### config.mk
export PLATFORM = ihp-sg13g2
export DESIGN_NAME = sobel_edge_stage
export DESIGN_NICKNAME = d
export VERILOG_FILES = /design/src/rtl/sobel_edge_stage.sv
export SDC_FILE = /design/constraint.sdc
export NUM_CORES = 1
export LEC_CHECK = 0
export CORE_MARGIN = 20
export CORE_UTILIZATION = 25
export DETAILED_ROUTE_END_ITERATION = 7
export DONT_BUFFER_PORTS = 1
export GPL_TIMING_DRIVEN = 0
export HOLD_SLACK_MARGIN = 0.05
export PLACE_DENSITY = 0.4
export SKIP_LAST_GASP = 1
export SYNTH_ARGS = -nofsm -noshare
export SYNTH_HDL_FRONTEND = slang
export SYNTH_SLANG_ARGS = --single-unit
### constraint.sdc
create_clock -name subClk -period 5.2 [get_ports subClk]
set_input_delay 1.3 -clock subClk [delete_from_list [all_inputs] [get_ports subClk]]
set_output_delay 1.3 -clock subClk [all_outputs]
set_load 0.01 [all_outputs]
### src/rtl/sobel_edge_stage.sv
// sobel_edge_stage: 3x3 Sobel edge stage fed one pixel column per strobe.
// A fill FSM tracks how many columns of the current row are in the window.
// A two-stage pipeline computes |Gx| + |Gy|.
// Optional build macro: SOBEL_THRESHOLD_EN. When it is defined, the output is
// binarised against THRESH (0 or 255) instead of being saturated to 255.
module sobel_edge_stage #(
    parameter logic [7:0] THRESH = 8'd64
) (
    input  logic       subClk,
    input  logic       rstN,
    input  logic [7:0] top,
    input  logic [7:0] middle,
    input  logic [7:0] bottom,
    input  logic       colValid,
    input  logic       lineStart,
    output logic [7:0] edgeOut,
    output logic       edgeValid,
    output logic       windowFull
);

    typedef enum logic [1:0] {
        EMPTY = 2'd0,
        ONE   = 2'd1,
        TWO   = 2'd2,
        FULL  = 2'd3
    } fillState_e;

    fillState_e state_q, state_d;

    // Window columns packed as {top, middle, bottom}; c0 is oldest, c2 newest
    logic [23:0] c0_q, c1_q, c2_q;
    logic [23:0] c0_d, c1_d, c2_d;

    // Marks that the window now holds a column that must produce a result
    logic        winValid_q, winValid_d;
    logic        windowFull_q, windowFull_d;

    logic [10:0] gx_q, gy_q;
    logic [10:0] gx_d, gy_d;
    logic        s1Valid_q;

    logic [7:0]  edgeOut_q, edgeOut_d;
    logic        edgeValid_q;

    logic [9:0]  sumRight, sumLeft, sumBottom, sumTop;
    logic [9:0]  absX, absY;
    logic [10:0] mag;

    // Fill state register
    always_ff @(posedge subClk or negedge rstN) begin
        if (!rstN) begin
            state_q <= EMPTY;
        end else begin
            state_q <= state_d;
        end
    end

    // Next fill state: a new row restarts the count, otherwise columns advance it
    always_comb begin
        state_d = state_q;
        if (lineStart) begin
            state_d = colValid ? ONE : EMPTY;
        end else if (colValid) begin
            case (state_q)
                EMPTY:   state_d = ONE;
                ONE:     state_d = TWO;
                TWO:     state_d = FULL;
                default: state_d = FULL;
            endcase
        end
    end

    // Window load/clear, result qualification and full flag derived from the FSM
    always_comb begin
        c0_d         = c0_q;
        c1_d         = c1_q;
        c2_d         = c2_q;
        winValid_d   = colValid && (state_d == FULL);
        windowFull_d = (state_d == FULL);
        if (lineStart) begin
            c0_d = 24'd0;
            c1_d = 24'd0;
            c2_d = colValid ? {top, middle, bottom} : 24'd0;
        end else if (colValid) begin
            c0_d = c1_q;
            c1_d = c2_q;
            c2_d = {top, middle, bottom};
        end
    end

    // Window registers and the window-stage valid bit
    always_ff @(posedge subClk or negedge rstN) begin
        if (!rstN) begin
            c0_q         <= 24'd0;
            c1_q         <= 24'd0;
            c2_q         <= 24'd0;
            winValid_q   <= 1'b0;
            windowFull_q <= 1'b0;
        end else begin
            c0_q         <= c0_d;
            c1_q         <= c1_d;
            c2_q         <= c2_d;
            winValid_q   <= winValid_d;
            windowFull_q <= windowFull_d;
        end
    end

    // Weighted column/row sums; each fits in 10 bits (max 1020)
    always_comb begin
        sumRight  = {2'b00, c2_q[23:16]} + {1'b0, c2_q[15:8], 1'b0} + {2'b00, c2_q[7:0]};
        sumLeft   = {2'b00, c0_q[23:16]} + {1'b0, c0_q[15:8], 1'b0} + {2'b00, c0_q[7:0]};
        sumBottom = {2'b00, c0_q[7:0]}   + {1'b0, c1_q[7:0], 1'b0}  + {2'b00, c2_q[7:0]};
        sumTop    = {2'b00, c0_q[23:16]} + {1'b0, c1_q[23:16], 1'b0} + {2'b00, c2_q[23:16]};
        gx_d      = {1'b0, sumRight}  - {1'b0, sumLeft};
        gy_d      = {1'b0, sumBottom} - {1'b0, sumTop};
    end

    // Stage 1: register the two's-complement gradients with their valid bit
    always_ff @(posedge subClk or negedge rstN) begin
        if (!rstN) begin
            gx_q      <= 11'd0;
            gy_q      <= 11'd0;
            s1Valid_q <= 1'b0;
        end else begin
            gx_q      <= gx_d;
            gy_q      <= gy_d;
            s1Valid_q <= winValid_q;
        end
    end

    // Magnitude |Gx|+|Gy| and the final output mapping
    always_comb begin
        absX = gx_q[10] ? (~gx_q[9:0] + 10'd1) : gx_q[9:0];
        absY = gy_q[10] ? (~gy_q[9:0] + 10'd1) : gy_q[9:0];
        mag  = {1'b0, absX} + {1'b0, absY};
`ifdef SOBEL_THRESHOLD_EN
        edgeOut_d = (mag >= {3'b000, THRESH}) ? 8'd255 : 8'd0;
`else
        edgeOut_d = (mag > 11'd255) ? 8'd255 : mag[7:0];
`endif
    end

`ifndef SOBEL_THRESHOLD_EN
    logic unusedThresh;
    assign unusedThresh = ^THRESH;
`endif

    // Stage 2: output pixel updates only on a valid result and holds otherwise
    always_ff @(posedge subClk or negedge rstN) begin
        if (!rstN) begin
            edgeOut_q   <= 8'd0;
            edgeValid_q <= 1'b0;
        end else begin
            edgeValid_q <= s1Valid_q;
            if (s1Valid_q) begin
                edgeOut_q <= edgeOut_d;
            end
        end
    end

    assign edgeOut    = edgeOut_q;
    assign edgeValid  = edgeValid_q;
    assign windowFull = windowFull_q;

endmodule
* After elaboration in Yosys (flattened, before gate mapping)
Cells that the tools add are included.
Word-level totals: bits in registers 108, bits in read-only memories 0, bits of input ports 28, RAM bits 0, memories kept 0, logic and storage cells 46, output and inout bits 10, latch bits 0
Operators by class: shifts and indexed selects 0, bitwise operators 2, multiplexer cells 14, magnitude comparators 1, eq/ne operators 2, reduce and logical (&&, ||, !) cells 3, divide/modulo/power cells 0, multipliers 0, add/subtract/negate cells 13
Operator list (count):
- 24-bit 2-to-1 mux | 7
- 10-bit by 8-bit adder with 10-bit output | 4
- 8-bit by 9-bit adder with 10-bit output | 4
- 10-bit by 10-bit subtractor with 11-bit output | 2
- 10-bit by 1-bit adder with 10-bit output (second input constant) | 2
- 10-bit 2-to-1 mux | 2
- 10-bit NOT | 2
- 10-bit by 10-bit adder with 11-bit output | 1
- 11-bit by 8-bit greater-than comparator with 1-bit output (second input constant) | 1
- 8-bit 2-to-1 mux | 1
- 2-bit 2-to-1 mux | 2
- 2-bit case mux with 2 select lines | 1
- 2-bit by 1-bit == test with 1-bit output (second input constant) | 1
- 2-bit == test (second input constant) | 1
- 2-bit logical NOT | 1
- 2-bit nonzero test | 1
- 1-bit logical AND | 1
- 1-bit 2-to-1 mux | 1

* Logic depth before layout (Yosys ltp)
Gate-level depths: netlist of the first run.
depth in word-level cells 6, mapped depth 14, mapped depth without buffers 12

* Worst setup path before layout of the first run
Ideal clock, no wire load.
path type reg2reg, from reg c2_q[1], to reg gy_q[7], data required time 5.077 ns, arrival time 1.913 ns, stages on the path, launching flop included 14, period minus slack after synthesis 2.036 ns, setup slack 3.164 ns, library setup time 0.123 ns, buffers on the path 1, cell sequence dfrbpq_1 > buf_16 > xnor2_1 > xnor2_1 > xnor2_1 > a21oi_1 > nor4_2 > nand2b_1 > a21oi_1 > nand3_1 > a21o_2 > o21ai_1 > a21oi_1 > xnor2_1
Between the ends: cells in the longest elaborated chain, start to end 2
RTL lines:
- start: declaration | RTL line 31 | logic [23:0] c0_q, c1_q, c2_q;
- start signal: assignment | RTL line 96 | c2_q <= 24'd0;
- start signal: assignment | RTL line 102 | c2_q <= c2_d;
- 10-bit by 8-bit adder with 10-bit output | RTL line 112 | sumBottom = {2'b00, c0_q[7:0]} + {1'b0, c1_q[7:0], 1'b0} + {2'b00, c2_q[7:0]};
- 10-bit by 10-bit subtractor with 11-bit output | RTL line 115 | gy_d = {1'b0, sumBottom} - {1'b0, sumTop};
- net gy_d[7] | RTL line 39 | logic [10:0] gx_d, gy_d;
- end signal: assignment | RTL line 126 | gy_q <= gy_d;
- end: declaration | RTL line 38 | logic [10:0] gx_q, gy_q;
The timed path passes the listed nets, and every way through them passes these cells. A chain may end at the register's enable or synchronous reset.

* Worst setup path in the final report of the first run
from reg c2_q[17], to reg gx_q[9]
Between the ends: cells in the longest elaborated chain, start to end 3
RTL lines:
- 8-bit by 9-bit adder with 10-bit output | RTL line 110 | sumRight = {2'b00, c2_q[23:16]} + {1'b0, c2_q[15:8], 1'b0} + {2'b00, c2_q[7:0]};
- 10-bit by 8-bit adder with 10-bit output | RTL line 110
- 10-bit by 10-bit subtractor with 11-bit output | RTL line 114 | gx_d = {1'b0, sumRight} - {1'b0, sumLeft};
- net gx_d[9] | RTL line 39
- end signal: assignment | RTL line 125 | gx_q <= gx_d;
- end: declaration | RTL line 38
The timed path passes the listed nets, and every way through them passes these cells.

==> summary.txt, run 1 <==
Pwr
  • Power density over the cells: 189 mW/mm^2
  • Lkg Pwr: 2670 nW
  • Peak VDD IR: 2.77 mV

Setup path
  • CP Capture Type: register
  • CP Cell Sequence: buf_4, buf_1, xnor2_1, xnor2_1, xnor2_1, a21oi_1, a221oi_1, o21ai_1, nand3_1, nand4_1, a21oi_1, o21ai_1, a21oi_1, xnor2_1
  • Crit Reg-Reg Endpoint: gx_q[9]
  • Largest stage delay, worst path: between 0.3 and 0.4 ns
  • Required time worst endpoint: 5.37 ns
  • Setup crit start: c2_q[17]
  • R2R setup slack: around 2.5 ns
  • Crit path max fanout: 8
  • Worst setup endpoint: gx_q[9]
  • Most used cell, CP: xnor2_1
  • CP max stage cell: a221oi_1
  • R2r startpoint: c2_q[17]
  • Setup Crit Path Kind: register to register
  • FF-to-FF path depth: 14
  • Startpoint Class: register
  • Crit path DAT: 2.87 ns

Clock tree
  • Worst-Skew Late Latency: 0.30 ns
  • CTS Buf Count: 17
  • Post-CTS setup buffers: 0
  • H-tree depth: 4
  • Max Root-Sink Buffers: 2
  • Clock Sinks: between 100 and 150
  • Clk pin slew, worst setup/hold paths: 0.03 ns
  • PostCTS Resize Cnt: 0
  • Clk root buf: buf_8
  • TritonCTS clock tree: built
  • Hold buffer count at cts: 0

Floorplanning
  • Core area: 0.0576 sq mm
  • Num ports: 38
  • Die area: 0.0797 sq mm
  • Die H: between 200 and 300 microns
  • Die W: between 200 and 300 microns
  • Number of cell rows: 63
  • Initial Util: 0.255
  • Tap cells: 0

Placed design
  • DP HPWL: ~28000 microns
  • GPL Wtd Cong: 0.479
  • Dpl cell area: 0.0150 sq mm
  • Port buffer count: 0

Global route
  • Grt total ovfl: 0
  • First-pass GRT wire length: 52900 microns
  • Number of global-route vias before repair: 7527
  • Largest net degree at the start of global routing: 108
  • Initial antenna violation count: 0
  • GRT Overall Usage: 0.0587

Timing
  • Final hold vios: 0
  • Setup Skew: 0.00546 ns
  • Setup repair after global routing missed its margin: no
  • Setup_tns: 0 ns
  • Final setup violation count: 0
  • Period utilisation layout: 0.518
  • Slew HR: 0.847
  • Tmin final: 2.69 ns
  • Least-Margin Pin Slew: 0.383 ns
  • Max-fanout violation count: 1
  • Max Clock Freq: 371 MHz
  • Max-slew violation count: 0

Logic synthesis
  • Cell taking the most area after synthesis: dfrbpq_1
  • Mapped cell area: 0.0147 sq mm
  • Syn Inst Count: 1078
  • Syn Area/Cell: 13.6 sq um
  • Synth top area cells: dfrbpq_1 (36%), xnor2_1 (12%), a21oi_1 (7.2%)
  • Sequential area share after synthesis: 0.357
  • Yosys top cell area share: 0.357
  • Post-Syn Nets: between 1000 and 1500
  • Ys Warns: 1
  • Synth unique cells: 30
  • Number of register bits inferred by synthesis: 107

Flow run
  • Max-cap violations: 0

Route
  • Post-DRT Antenna Nets: 0
  • Post-route DRC: 0
  • Via count: 7134
  • Initial drt markers: 255
  • Vias/cell: between 6 and 7
  • Drt pass-1 iters: 4
  • DR WL/cell: 30.7 microns
  • WL final: 35200 microns

Hold path
  • Hold depth: 0
  • Hold/Removal Path Class: register to register

Final layout
  • Area Growth Syn to Fin: 7.66%
  • Final net count: 1173
  • Fillers: between 3000 and 4000
  • Final instance area: 0.0158 sq mm
  • Antenna cells: 0
  • Proportion of layout cells with a drive suffix above 1: 0.0270

Status
  • Status: finished, violations left
  • Failing checks: max-fanout violations
## sequential cells by signal, indices dropped and copies added, names as in the netlist
name,cells
c0_q,24
c1_q,24
c2_q,24
gx_q,11
gy_q,10
edgeOut,8
state_q,2
edgeValid,1
s1Valid_q,1
winValid_q,1
windowFull,1
## layer usage
metal / GRT usage / routed length [microns] / up-vias
Metal5: 0 / 0 / -
Metal4: 0 / 552 / 0
Metal3: 0.103 / 17100 / 88
Metal2: 0.134 / 17600 / 3254
Metal1: - / - / 3792
## placed cells by master, fill, tap and decap left out, types with 16 or more instances in the layout
master / netlist / routed
nand2_1: 140 / 140
xnor2_1: 125 / 125
a21oi_1: 116 / 116
buf_1: 67 / 115
dfrbpq_1: 107 / 107
o21ai_1: 93 / 93
nor2_1: 88 / 88
nand2b_1: 85 / 85
inv_1: 28 / 33
xor2_1: 30 / 30
nor2b_1: 30 / 30
a21o_1: 25 / 25
nor3_1: 24 / 24
and2_1: 21 / 21
a221oi_1: 20 / 20
buf_16: 2 / 18
or2_1: 17 / 17
nand3_1: 16 / 16
## cell families after synthesis
logic type                synth area share
and+or+nand+nor                      0.246
AOI/OAI and AO/OA                    0.181
xor gates and xnor gates             0.153
DFF                                  0.357
buffers and inverters               0.0581
muxes                              0.00494
## metrics by stage
step                 util  cells  power (mW)  setup slack [ns]  hold slack (ns)
detailed placement  0.261   1126        2.27              2.44            0.186
floorplan               -   1078        2.08              3.16            0.184
finish              0.274   1148        2.98              2.51            0.196
CTS                 0.274   1148        3.01              2.42            0.193
global placement    0.255   1078        2.24              2.64            0.184
global route        0.274   1148        3.16              2.17            0.198
## synth_stat cells (all sizes together)
cell type / n
a21o: 26
a21oi: 116
a221oi: 20
a22oi: 13
and2: 21
and3: 4
buf: 79
dfrbpq: 107
inv: 28
mux2: 4
nand2: 140
nand2b: 85
nand3: 16
nand3b: 2
nand4: 4
nor2: 88
nor2b: 30
nor3: 24
nor4: 3
o21ai: 93
or2: 17
or3: 1
or4: 2
xnor2: 125
xor2: 30
## worst max-delay path: cells and delay by family (launching register included)
| family | cells | cell delay (ns) |
|---|---|---|
| flops | 1 | 0.17 |
| xor+xnor | 4 | 0.67 |
| compound gates | 6 | 1.16 |
| simple gates | 2 | 0.27 |
| buf+inv | 2 | 0.28 |
## power by group
part	internal, mW	switching (mW)
combinational	0.410	0.500
sequential	1.28	0.0501
clock	0.464	0.271
## cell type report
type	instances	area, sq um	area share
flip-flops and latches	107	5240	0.331
inverters	28	152	0.00964
plain buffers	79	700	0.0443
repair buffers	48	348	0.0220
clock inverters	5	27.2	0.00172
clock buffers	17	749	0.0474
multi-input cells	864	8590	0.543
## how the worst min path moves through the flow
stage / from / end / slack [ns]
floorplan: winValid_q / s1Valid_q / 0.18
global placement: winValid_q / s1Valid_q / 0.18
detailed placement: winValid_q / s1Valid_q / 0.19
CTS: winValid_q / s1Valid_q / 0.19
global route: winValid_q / s1Valid_q / 0.20
finish: winValid_q / s1Valid_q / 0.20
Power figures use the tool's default switching activity.
==> inputs of run 2 (changes only) <==
==> constraint.sdc (replaced) <==
create_clock -name subClk -period 2.5 [get_ports subClk]
set_input_delay 0.625 -clock subClk [delete_from_list [all_inputs] [get_ports subClk]]
set_output_delay 0.625 -clock subClk [all_outputs]
set_load 0.01 [all_outputs]
==> run 2 against run 1 <==
Compared with the run above:
- the flow still finishes with violations (max-fanout violations)
- via count grew 0.80%
- utilization up 0.38 points
- sequential share of layout area down 0.45 points
- die area stayed put
- clock skew is essentially flat
- non-clock buffer count rose by 24
- global-route usage about the same
- combinational power up 120%
- first-iteration DRC count shrank 2.7%
- clock power grew 110%
- critical path type unchanged
- largest cell class unchanged
==> summary.txt, run 2 (synthesis gave the netlist of run 1 again) <==
Status
  • Status: finished, violations left (unchanged)
  • Failing checks: max-fanout violations (unchanged)

Timing
  • Least-Margin Pin Slew: 0.369 ns (was 0.383 ns)
  • Setup repair after global routing missed its margin: yes (was no)
  • Hold Slack: 0.197 ns (was 0.196 ns)
  • Setup Skew: 0.00523 ns (was 0.00546 ns)
  • Max-slew violation count: 0 (unchanged)
  • Final hold vios: 0 (unchanged)
  • Final WS setup: 0.210 ns (was 2.51 ns)
  • Final setup violation count: 0 (unchanged)
  • Max-fanout violation count: 1 (unchanged)
  • Tmin final: 2.29 ns (was 2.69 ns)
  • Max Clock Freq: 437 MHz (was 371 MHz)
  • Slew HR: 0.853 (was 0.847)
  • Period utilisation layout: 0.916 (was 0.518)

Pwr
  • Internal: 4.54 mW (was 2.16 mW)
  • Power density over the cells: 391 mW/mm^2 (was 189 mW/mm^2)
  • Peak VDD IR: 5.73 mV (was 2.77 mV)
  • Final total power: 6.27 mW (was 2.98 mW)
  • Sw Share: 0.276 (was 0.275)
  • Clock power frac: 0.244 (was 0.247)
  • Comb pwr share: 0.314 (was 0.306)
  • Switching power: 1.73 mW (was 0.821 mW)
  • Lkg Pwr: 2660 nW (was 2670 nW)
  • Sequential fraction of design power: 0.442 (was 0.447)

Setup path
  • Setup Crit Path Kind: register to register (unchanged)
  • Crit path max fanout: 8 (unchanged)
  • Crit path DAT: 2.46 ns (was 2.87 ns)
  • FF-to-FF path depth: 15 (was 14)
  • Startpoint Class: register (unchanged)
  • Required time worst endpoint: 2.67 ns (was 5.37 ns)
  • CP Capture Type: register (unchanged)

Clock tree
  • TritonCTS clock tree: built (unchanged)
  • Clk pin slew, worst setup/hold paths: 0.03 ns (about the same)
  • H-tree depth: 4 (unchanged)
  • Hold buffer count at cts: 0 (unchanged)
  • CTS Buf Count: 17 (unchanged)
  • Worst-Skew Late Latency: 0.30 ns (about the same)
  • Clock Sinks: 107 (unchanged)
  • Clk root buf: buf_8 (unchanged)
  • Max Root-Sink Buffers: 2 (unchanged)

Global route
  • Number of global-route vias before repair: 7544 (was 7527)
  • Initial antenna violation count: 0 (unchanged)
  • Largest net degree at the start of global routing: 108 (unchanged)
  • GRT Overall Usage: 0.0587 (about the same)
  • Grt total ovfl: 0 (unchanged)
  • First-pass GRT wire length: 53000 microns (was 52900 microns)

Route
  • Initial drt markers: 248 (was 255)
  • Vias/cell: 6.14 (was 6.21)
  • Via count: 7191 (was 7134)
  • DR WL/cell: 30.1 microns (was 30.7 microns)
  • Drt pass-1 iters: 4 (unchanged)
  • Post-route DRC: 0 (unchanged)
  • WL final: 35300 microns (was 35200 microns)
  • Post-DRT Antenna Nets: 0 (unchanged)

Final layout
  • Most frequent cells in the layout: nand2_1 (140), buf_1 (125), xnor2_1 (125) (was nand2_1 (140), xnor2_1 (125), a21oi_1 (116))
  • Largest regs: c0_q (24), c1_q (24), c2_q (24) (unchanged)
  • Final net count: 1197 (was 1173)
  • Antenna cells: 0 (unchanged)
  • Commonest non-fill, non-tap cell in the layout: nand2_1 (unchanged)
  • Area Growth Syn to Fin: 9.14% (was 7.66%)
  • Proportion of layout cells with a drive suffix above 1: 0.0418 (was 0.0270)

Floorplanning
  • Number of cell rows: 63 (unchanged)
  • Die H: 282 microns (unchanged)
  • Num ports: 38 (unchanged)
  • Tap cells: 0 (unchanged)
  • Die W: 282 microns (unchanged)
  • Die area: 0.0797 sq mm (unchanged)
  • Initial Util: 0.255 (unchanged)
  • Core area: 0.0576 sq mm (unchanged)

Hold path
  • Hold/Removal Path Class: register to register (unchanged)
  • Hold depth: 0 (unchanged)

Placed design
  • Port buffer count: 0 (unchanged)
  • Place WS: -0.255 ns (was 2.44 ns)
  • DP HPWL: 27800 microns (unchanged)
  • GPL Wtd Cong: 0.479 (unchanged)

Flow run
  • Max-cap violations: 0 (unchanged)
## run 2: final cells by class
cell class	count	area (sq um)
fillers	3991	41600
multi-input cells	864	8610
flip-flops and latches	107	5240
clock buffers	17	749
plain buffers	78	693
repair buffers	73	555
inverters	28	152
clock inverters	5	27.2
## run 2: metal layers
metal   global-route usage  vias up  routed length [microns]
Metal3               0.103       78                    17000
Metal4                   0        0                      600
Metal5                   0        -                        0
Metal2               0.135     3271                    17700
Metal1                   -     3842                        -
## run 2: what timing repair did
| item | in CTS | in global routing |
|---|---|---|
| setup buffers | 6 | 19 |
| endpoints found under the setup margin | 5 | 9 |
| pin swaps | 5 | 12 |
| resized for setup | 2 | 8 |
## run 2: final timing paths
| check | start | to | slack, ns |
|---|---|---|---|
| max | c2_q[18] | gx_q[10] | 0.21 |
| min | winValid_q | s1Valid_q | 0.20 |
| max reg2reg | c2_q[18] | gx_q[10] | 0.21 |
| min reg2reg | winValid_q | s1Valid_q | 0.20 |
| max in group asynchronous | rstN | c0_q[22] | 1.99 |
| min in group asynchronous | rstN | c0_q[1] | 0.44 |
## run 2: per-stage QoR
step	instance area, sq um	util	setup TNS, ns	std cells
finish	16000	0.278	0	1172
global route	16000	0.278	-0.0254	1172
CTS	15900	0.275	0	1154
detailed placement	15000	0.261	-0.587	1126
global placement	14700	0.255	-0.0829	1078
floorplan	14700	-	0	1078
## run 2: critical path, stage by stage, from the launching register on
cell and delay, ns:
dfrbpq_1 0.17, buf_1 0.12, buf_2 0.17, xnor2_1 0.12
xnor2_1 0.15, xnor2_1 0.13, xnor2_1 0.18, xnor2_1 0.10
buf_2 0.10, o21ai_1 0.16, nand3_1 0.16, nand4_1 0.10
a21oi_2 0.09, o21ai_1 0.19, nand3_1 0.11, a22oi_1 0.10
## run 2: power groups by stage
stage               Combinational [mW]  Sequential [mW]  Clock, mW
floorplan                         1.55             2.77          0
global placement                  1.86             2.80          0
detailed placement                1.92             2.80          0
CTS                               1.94             2.78       1.57
global route                      2.22             2.79       1.63
finish                            1.97             2.77       1.53
==> inputs of run 3 (changes only) <==
--- a/config.mk
+++ b/config.mk
@@ -6,12 +6,12 @@
 export NUM_CORES = 1
 export LEC_CHECK = 0
 export CORE_MARGIN = 20
-export CORE_UTILIZATION = 25
+export CORE_UTILIZATION = 65
 export DETAILED_ROUTE_END_ITERATION = 7
 export DONT_BUFFER_PORTS = 1
 export GPL_TIMING_DRIVEN = 0
 export HOLD_SLACK_MARGIN = 0.05
-export PLACE_DENSITY = 0.4
+export PLACE_DENSITY = 0.85
 export SKIP_LAST_GASP = 1
 export SYNTH_ARGS = -nofsm -noshare
 export SYNTH_HDL_FRONTEND = slang
==> run 3 against run 2 <==
Compared with the run above:
- the run still ends with max-fanout violations unresolved
- non-clock buffer count shrank 10
- wire length shrank 18%
- sequential share of layout area grew 0.20 points
- power shrank 2.0%
- fmax shrank 4.1%
- final area shrank 0.60%
- clock power shrank 4%
- critical path type unchanged
- largest cell class unchanged
- highest routed layer is now Metal5
==> summary.txt, run 3 (synthesis gave the netlist of run 1 again) <==
Timing
  • Max Clock Freq: 419 MHz (was 437 MHz)
  • Final setup violation count: 0 (unchanged)
  • Max-fanout violation count: 1 (unchanged)
  • Final WS setup: 0.111 ns (was 0.210 ns)
  • Final hold vios: 0 (unchanged)
  • Setup repair after global routing missed its margin: yes (unchanged)
  • Slew HR: 0.855 (was 0.853)
  • Max-slew violation count: 0 (unchanged)
  • Tmin final: 2.39 ns (was 2.29 ns)
  • Hold Slack: 0.193 ns (was 0.197 ns)
  • Least-Margin Pin Slew: 0.364 ns (was 0.369 ns)
  • Setup Skew: 0.00687 ns (was 0.00523 ns)
  • Period utilisation layout: 0.956 (was 0.916)

Placed design
  • DP HPWL: 21900 microns (was 27800 microns)
  • Dpl cell area: 0.0150 sq mm (unchanged)
  • GPL Wtd Cong: 0.495 (was 0.479)
  • Place WS: -0.0197 ns (was -0.255 ns)
  • Port buffer count: 0 (unchanged)

Floorplanning
  • Die W: 190 microns (was 282 microns)
  • Tap cells: 0 (unchanged)
  • Core area: 0.0221 sq mm (was 0.0576 sq mm)
  • Initial Util: 0.665 (was 0.255)
  • Die area: 0.0362 sq mm (was 0.0797 sq mm)
  • Num ports: 38 (unchanged)
  • Number of cell rows: 39 (was 63)
  • Die H: 190 microns (was 282 microns)

Route
  • WL final: 28800 microns (was 35300 microns)
  • Drt pass-1 iters: 5 (was 4)
  • Vias/cell: 6.45 (was 6.14)
  • Metal3 wire length: 12300 microns (was 17000 microns)
  • Initial drt markers: 489 (was 248)
  • WL Metal4: 1570 microns (was 600 microns)
  • Post-DRT Antenna Nets: 0 (unchanged)
  • Post-route DRC: 0 (unchanged)
  • DR WL/cell: 24.8 microns (was 30.1 microns)
  • Metal2 Wirelength: 14900 microns (was 17700 microns)
  • Via count: 7493 (was 7191)

Final layout
  • Final Core Density: 0.722 (was 0.278)
  • Area of the multi-input gates: 0.00860 sq mm (was 0.00861 sq mm)
  • Final net count: 1187 (was 1197)
  • Antenna cells: 0 (unchanged)
  • Proportion of layout cells with a drive suffix above 1: 0.0344 (was 0.0418)
  • Most frequent cells in the layout: nand2_1 (140), xnor2_1 (125), buf_1 (121) (was nand2_1 (140), buf_1 (125), xnor2_1 (125))
  • Area Growth Syn to Fin: 8.49% (was 9.14%)
  • Largest regs: c0_q (24), c1_q (24), c2_q (24) (unchanged)
  • Commonest non-fill, non-tap cell in the layout: nand2_1 (unchanged)
  • Fillers: 1029 (was 3991)
  • Storage element area: 0.00524 sq mm (unchanged)
  • Final instance area: 0.0159 sq mm (was 0.0160 sq mm)

Flow run
  • Max-cap violations: 0 (unchanged)

Global route
  • Number of global-route vias before repair: 6949 (was 7544)
  • Grt total ovfl: 0 (unchanged)
  • GRT Overall Usage: 0.106 (was 0.0587)
  • Largest net degree at the start of global routing: 108 (unchanged)
  • First-pass GRT wire length: 44400 microns (was 53000 microns)
  • Initial antenna violation count: 0 (unchanged)

Pwr
  • Sequential fraction of design power: 0.451 (was 0.442)
  • Switching power: 1.64 mW (was 1.73 mW)
  • Peak VDD IR: 8.44 mV (was 5.73 mV)
  • Final total power: 6.15 mW (was 6.27 mW)
  • Lkg Pwr: 479 nW (was 2660 nW)
  • Internal: 4.51 mW (was 4.54 mW)
  • Clock power frac: 0.239 (was 0.244)
  • Sw Share: 0.266 (was 0.276)
  • Power density over the cells: 386 mW/mm^2 (was 391 mW/mm^2)
  • Comb pwr share: 0.310 (was 0.314)

Hold path
  • Hold/Removal Path Class: register to register (unchanged)
  • Worst hold start: winValid_q (unchanged)

Setup path
  • Worst setup endpoint: gy_q[8] (was gx_q[10])
  • Largest stage delay, worst path: 0.23 ns (was 0.19 ns)
  • CP Capture Type: register (unchanged)
  • Setup Crit Path Kind: register to register (unchanged)
  • CP Cell Sequence: buf_4, buf_1, xnor2_1, xnor2_1, buf_2, a221oi_1, nor4_2, nor2_1, o21ai_1, nand3_1, a21o_2, o21ai_1, o21ai_1, xnor2_1 (was buf_1, buf_2, xnor2_1, xnor2_1, xnor2_1, xnor2_1, xnor2_1, buf_2, o21ai_1, nand3_1, nand4_1, a21oi_2, o21ai_1, nand3_1, a22oi_1)
  • Crit Reg-Reg Endpoint: gy_q[8] (was gx_q[10])
  • Crit path max fanout: 8 (unchanged)
  • FF-to-FF path depth: 14 (was 15)
  • Crit path DAT: 2.57 ns (was 2.46 ns)
  • R2r startpoint: c2_q[17] (was c2_q[18])
  • CP max stage cell: xnor2_1 (was o21ai_1)
  • Startpoint Class: register (unchanged)
  • Setup crit start: c2_q[17] (was c2_q[18])
  • Required time worst endpoint: 2.68 ns (was 2.67 ns)
  • R2R setup slack: 0.11 ns (was 0.21 ns)

Status
  • Failing checks: max-fanout violations (unchanged)
  • Status: finished, violations left (unchanged)

Clock tree
  • TritonCTS clock tree: built (unchanged)
  • Max Root-Sink Buffers: 2 (unchanged)
  • Worst-Skew Late Latency: 0.30 ns (about the same)
  • H-tree depth: 4 (unchanged)
  • CTS Buf Count: 17 (unchanged)
  • Clock Sinks: 107 (unchanged)
  • Clk root buf: buf_8 (unchanged)
  • Clk pin slew, worst setup/hold paths: 0.03 ns (about the same)
==> run 3: changes by cell type in the layout (fill, tap and decap cells not counted) <==
cell     before  now
nor2_2        1    0
nor2_1       87   88
nor2b_1      29   30
a21oi_2       2    1
buf_1       125  121
a21oi_1     114  115
buf_2        18   12
nor2b_2       1    0
==> run 3: layer usage <==
metal,up-vias,GRT usage,share of wire
Metal1,3823,-,-
Metal4,2,0.00198,0.054
Metal2,3398,0.273,0.52
Metal5,-,0,0.00038
Metal3,270,0.163,0.43
==> run 3: critical path: cells and delay by family (launching register included) <==
family                    cells  cell delay (ns)
xor gates and xnor gates      3             0.52
AOI/OAI and AO/OA             5             0.75
DFF                           1             0.17
buffers and inverters         3             0.42
and+or+nand+nor               3             0.40
==> run 3: power groups by stage <==
stage,sequential (mW),clock (mW),combinational (mW)
6_report,2.77,1.47,1.91
2_1_floorplan,2.77,0,1.55
5_1_grt,2.79,1.55,2.10
3_5_place_dp,2.79,0,1.85
3_3_place_gp,2.78,0,1.76
4_1_cts,2.77,1.49,1.86
==> run 3: worst min-delay path by stage <==
| stage | endpoint | slack [ns] | cells past startpoint |
|---|---|---|---|
| finish | s1Valid_q | 0.19 | 0 |
| global route | edgeValid | 0.20 | 0 |
| CTS | s1Valid_q | 0.19 | 0 |
| detailed placement | s1Valid_q | 0.18 | 0 |
| global placement | s1Valid_q | 0.18 | 0 |
| floorplan | s1Valid_q | 0.18 | 0 |
==> run 3: final cells by class <==
cell class / instances / share of cell area
flip-flops and latches: 107 / 0.329
repair buffers: 62 / 0.0292
clock inverters: 5 / 0.00171
clock buffers: 17 / 0.0470
multi-input cells: 864 / 0.540
inverters: 28 / 0.00957
plain buffers: 79 / 0.0440
==> run 3: timing repair <==
item,CTS,global route
gates resized for setup,0,3
setup endpoints to repair,1,8
pin swaps,1,10
setup buffers,2,12
hold buffers,0,0
==> run 3: metrics by stage <==
step | instances | TNS, ns
final | 1162 | 0
after global routing | 1162 | -0.331
after CTS | 1150 | 0
after detailed placement | 1126 | -0.0197
after global placement | 1078 | 0
after floorplan | 1078 | 0
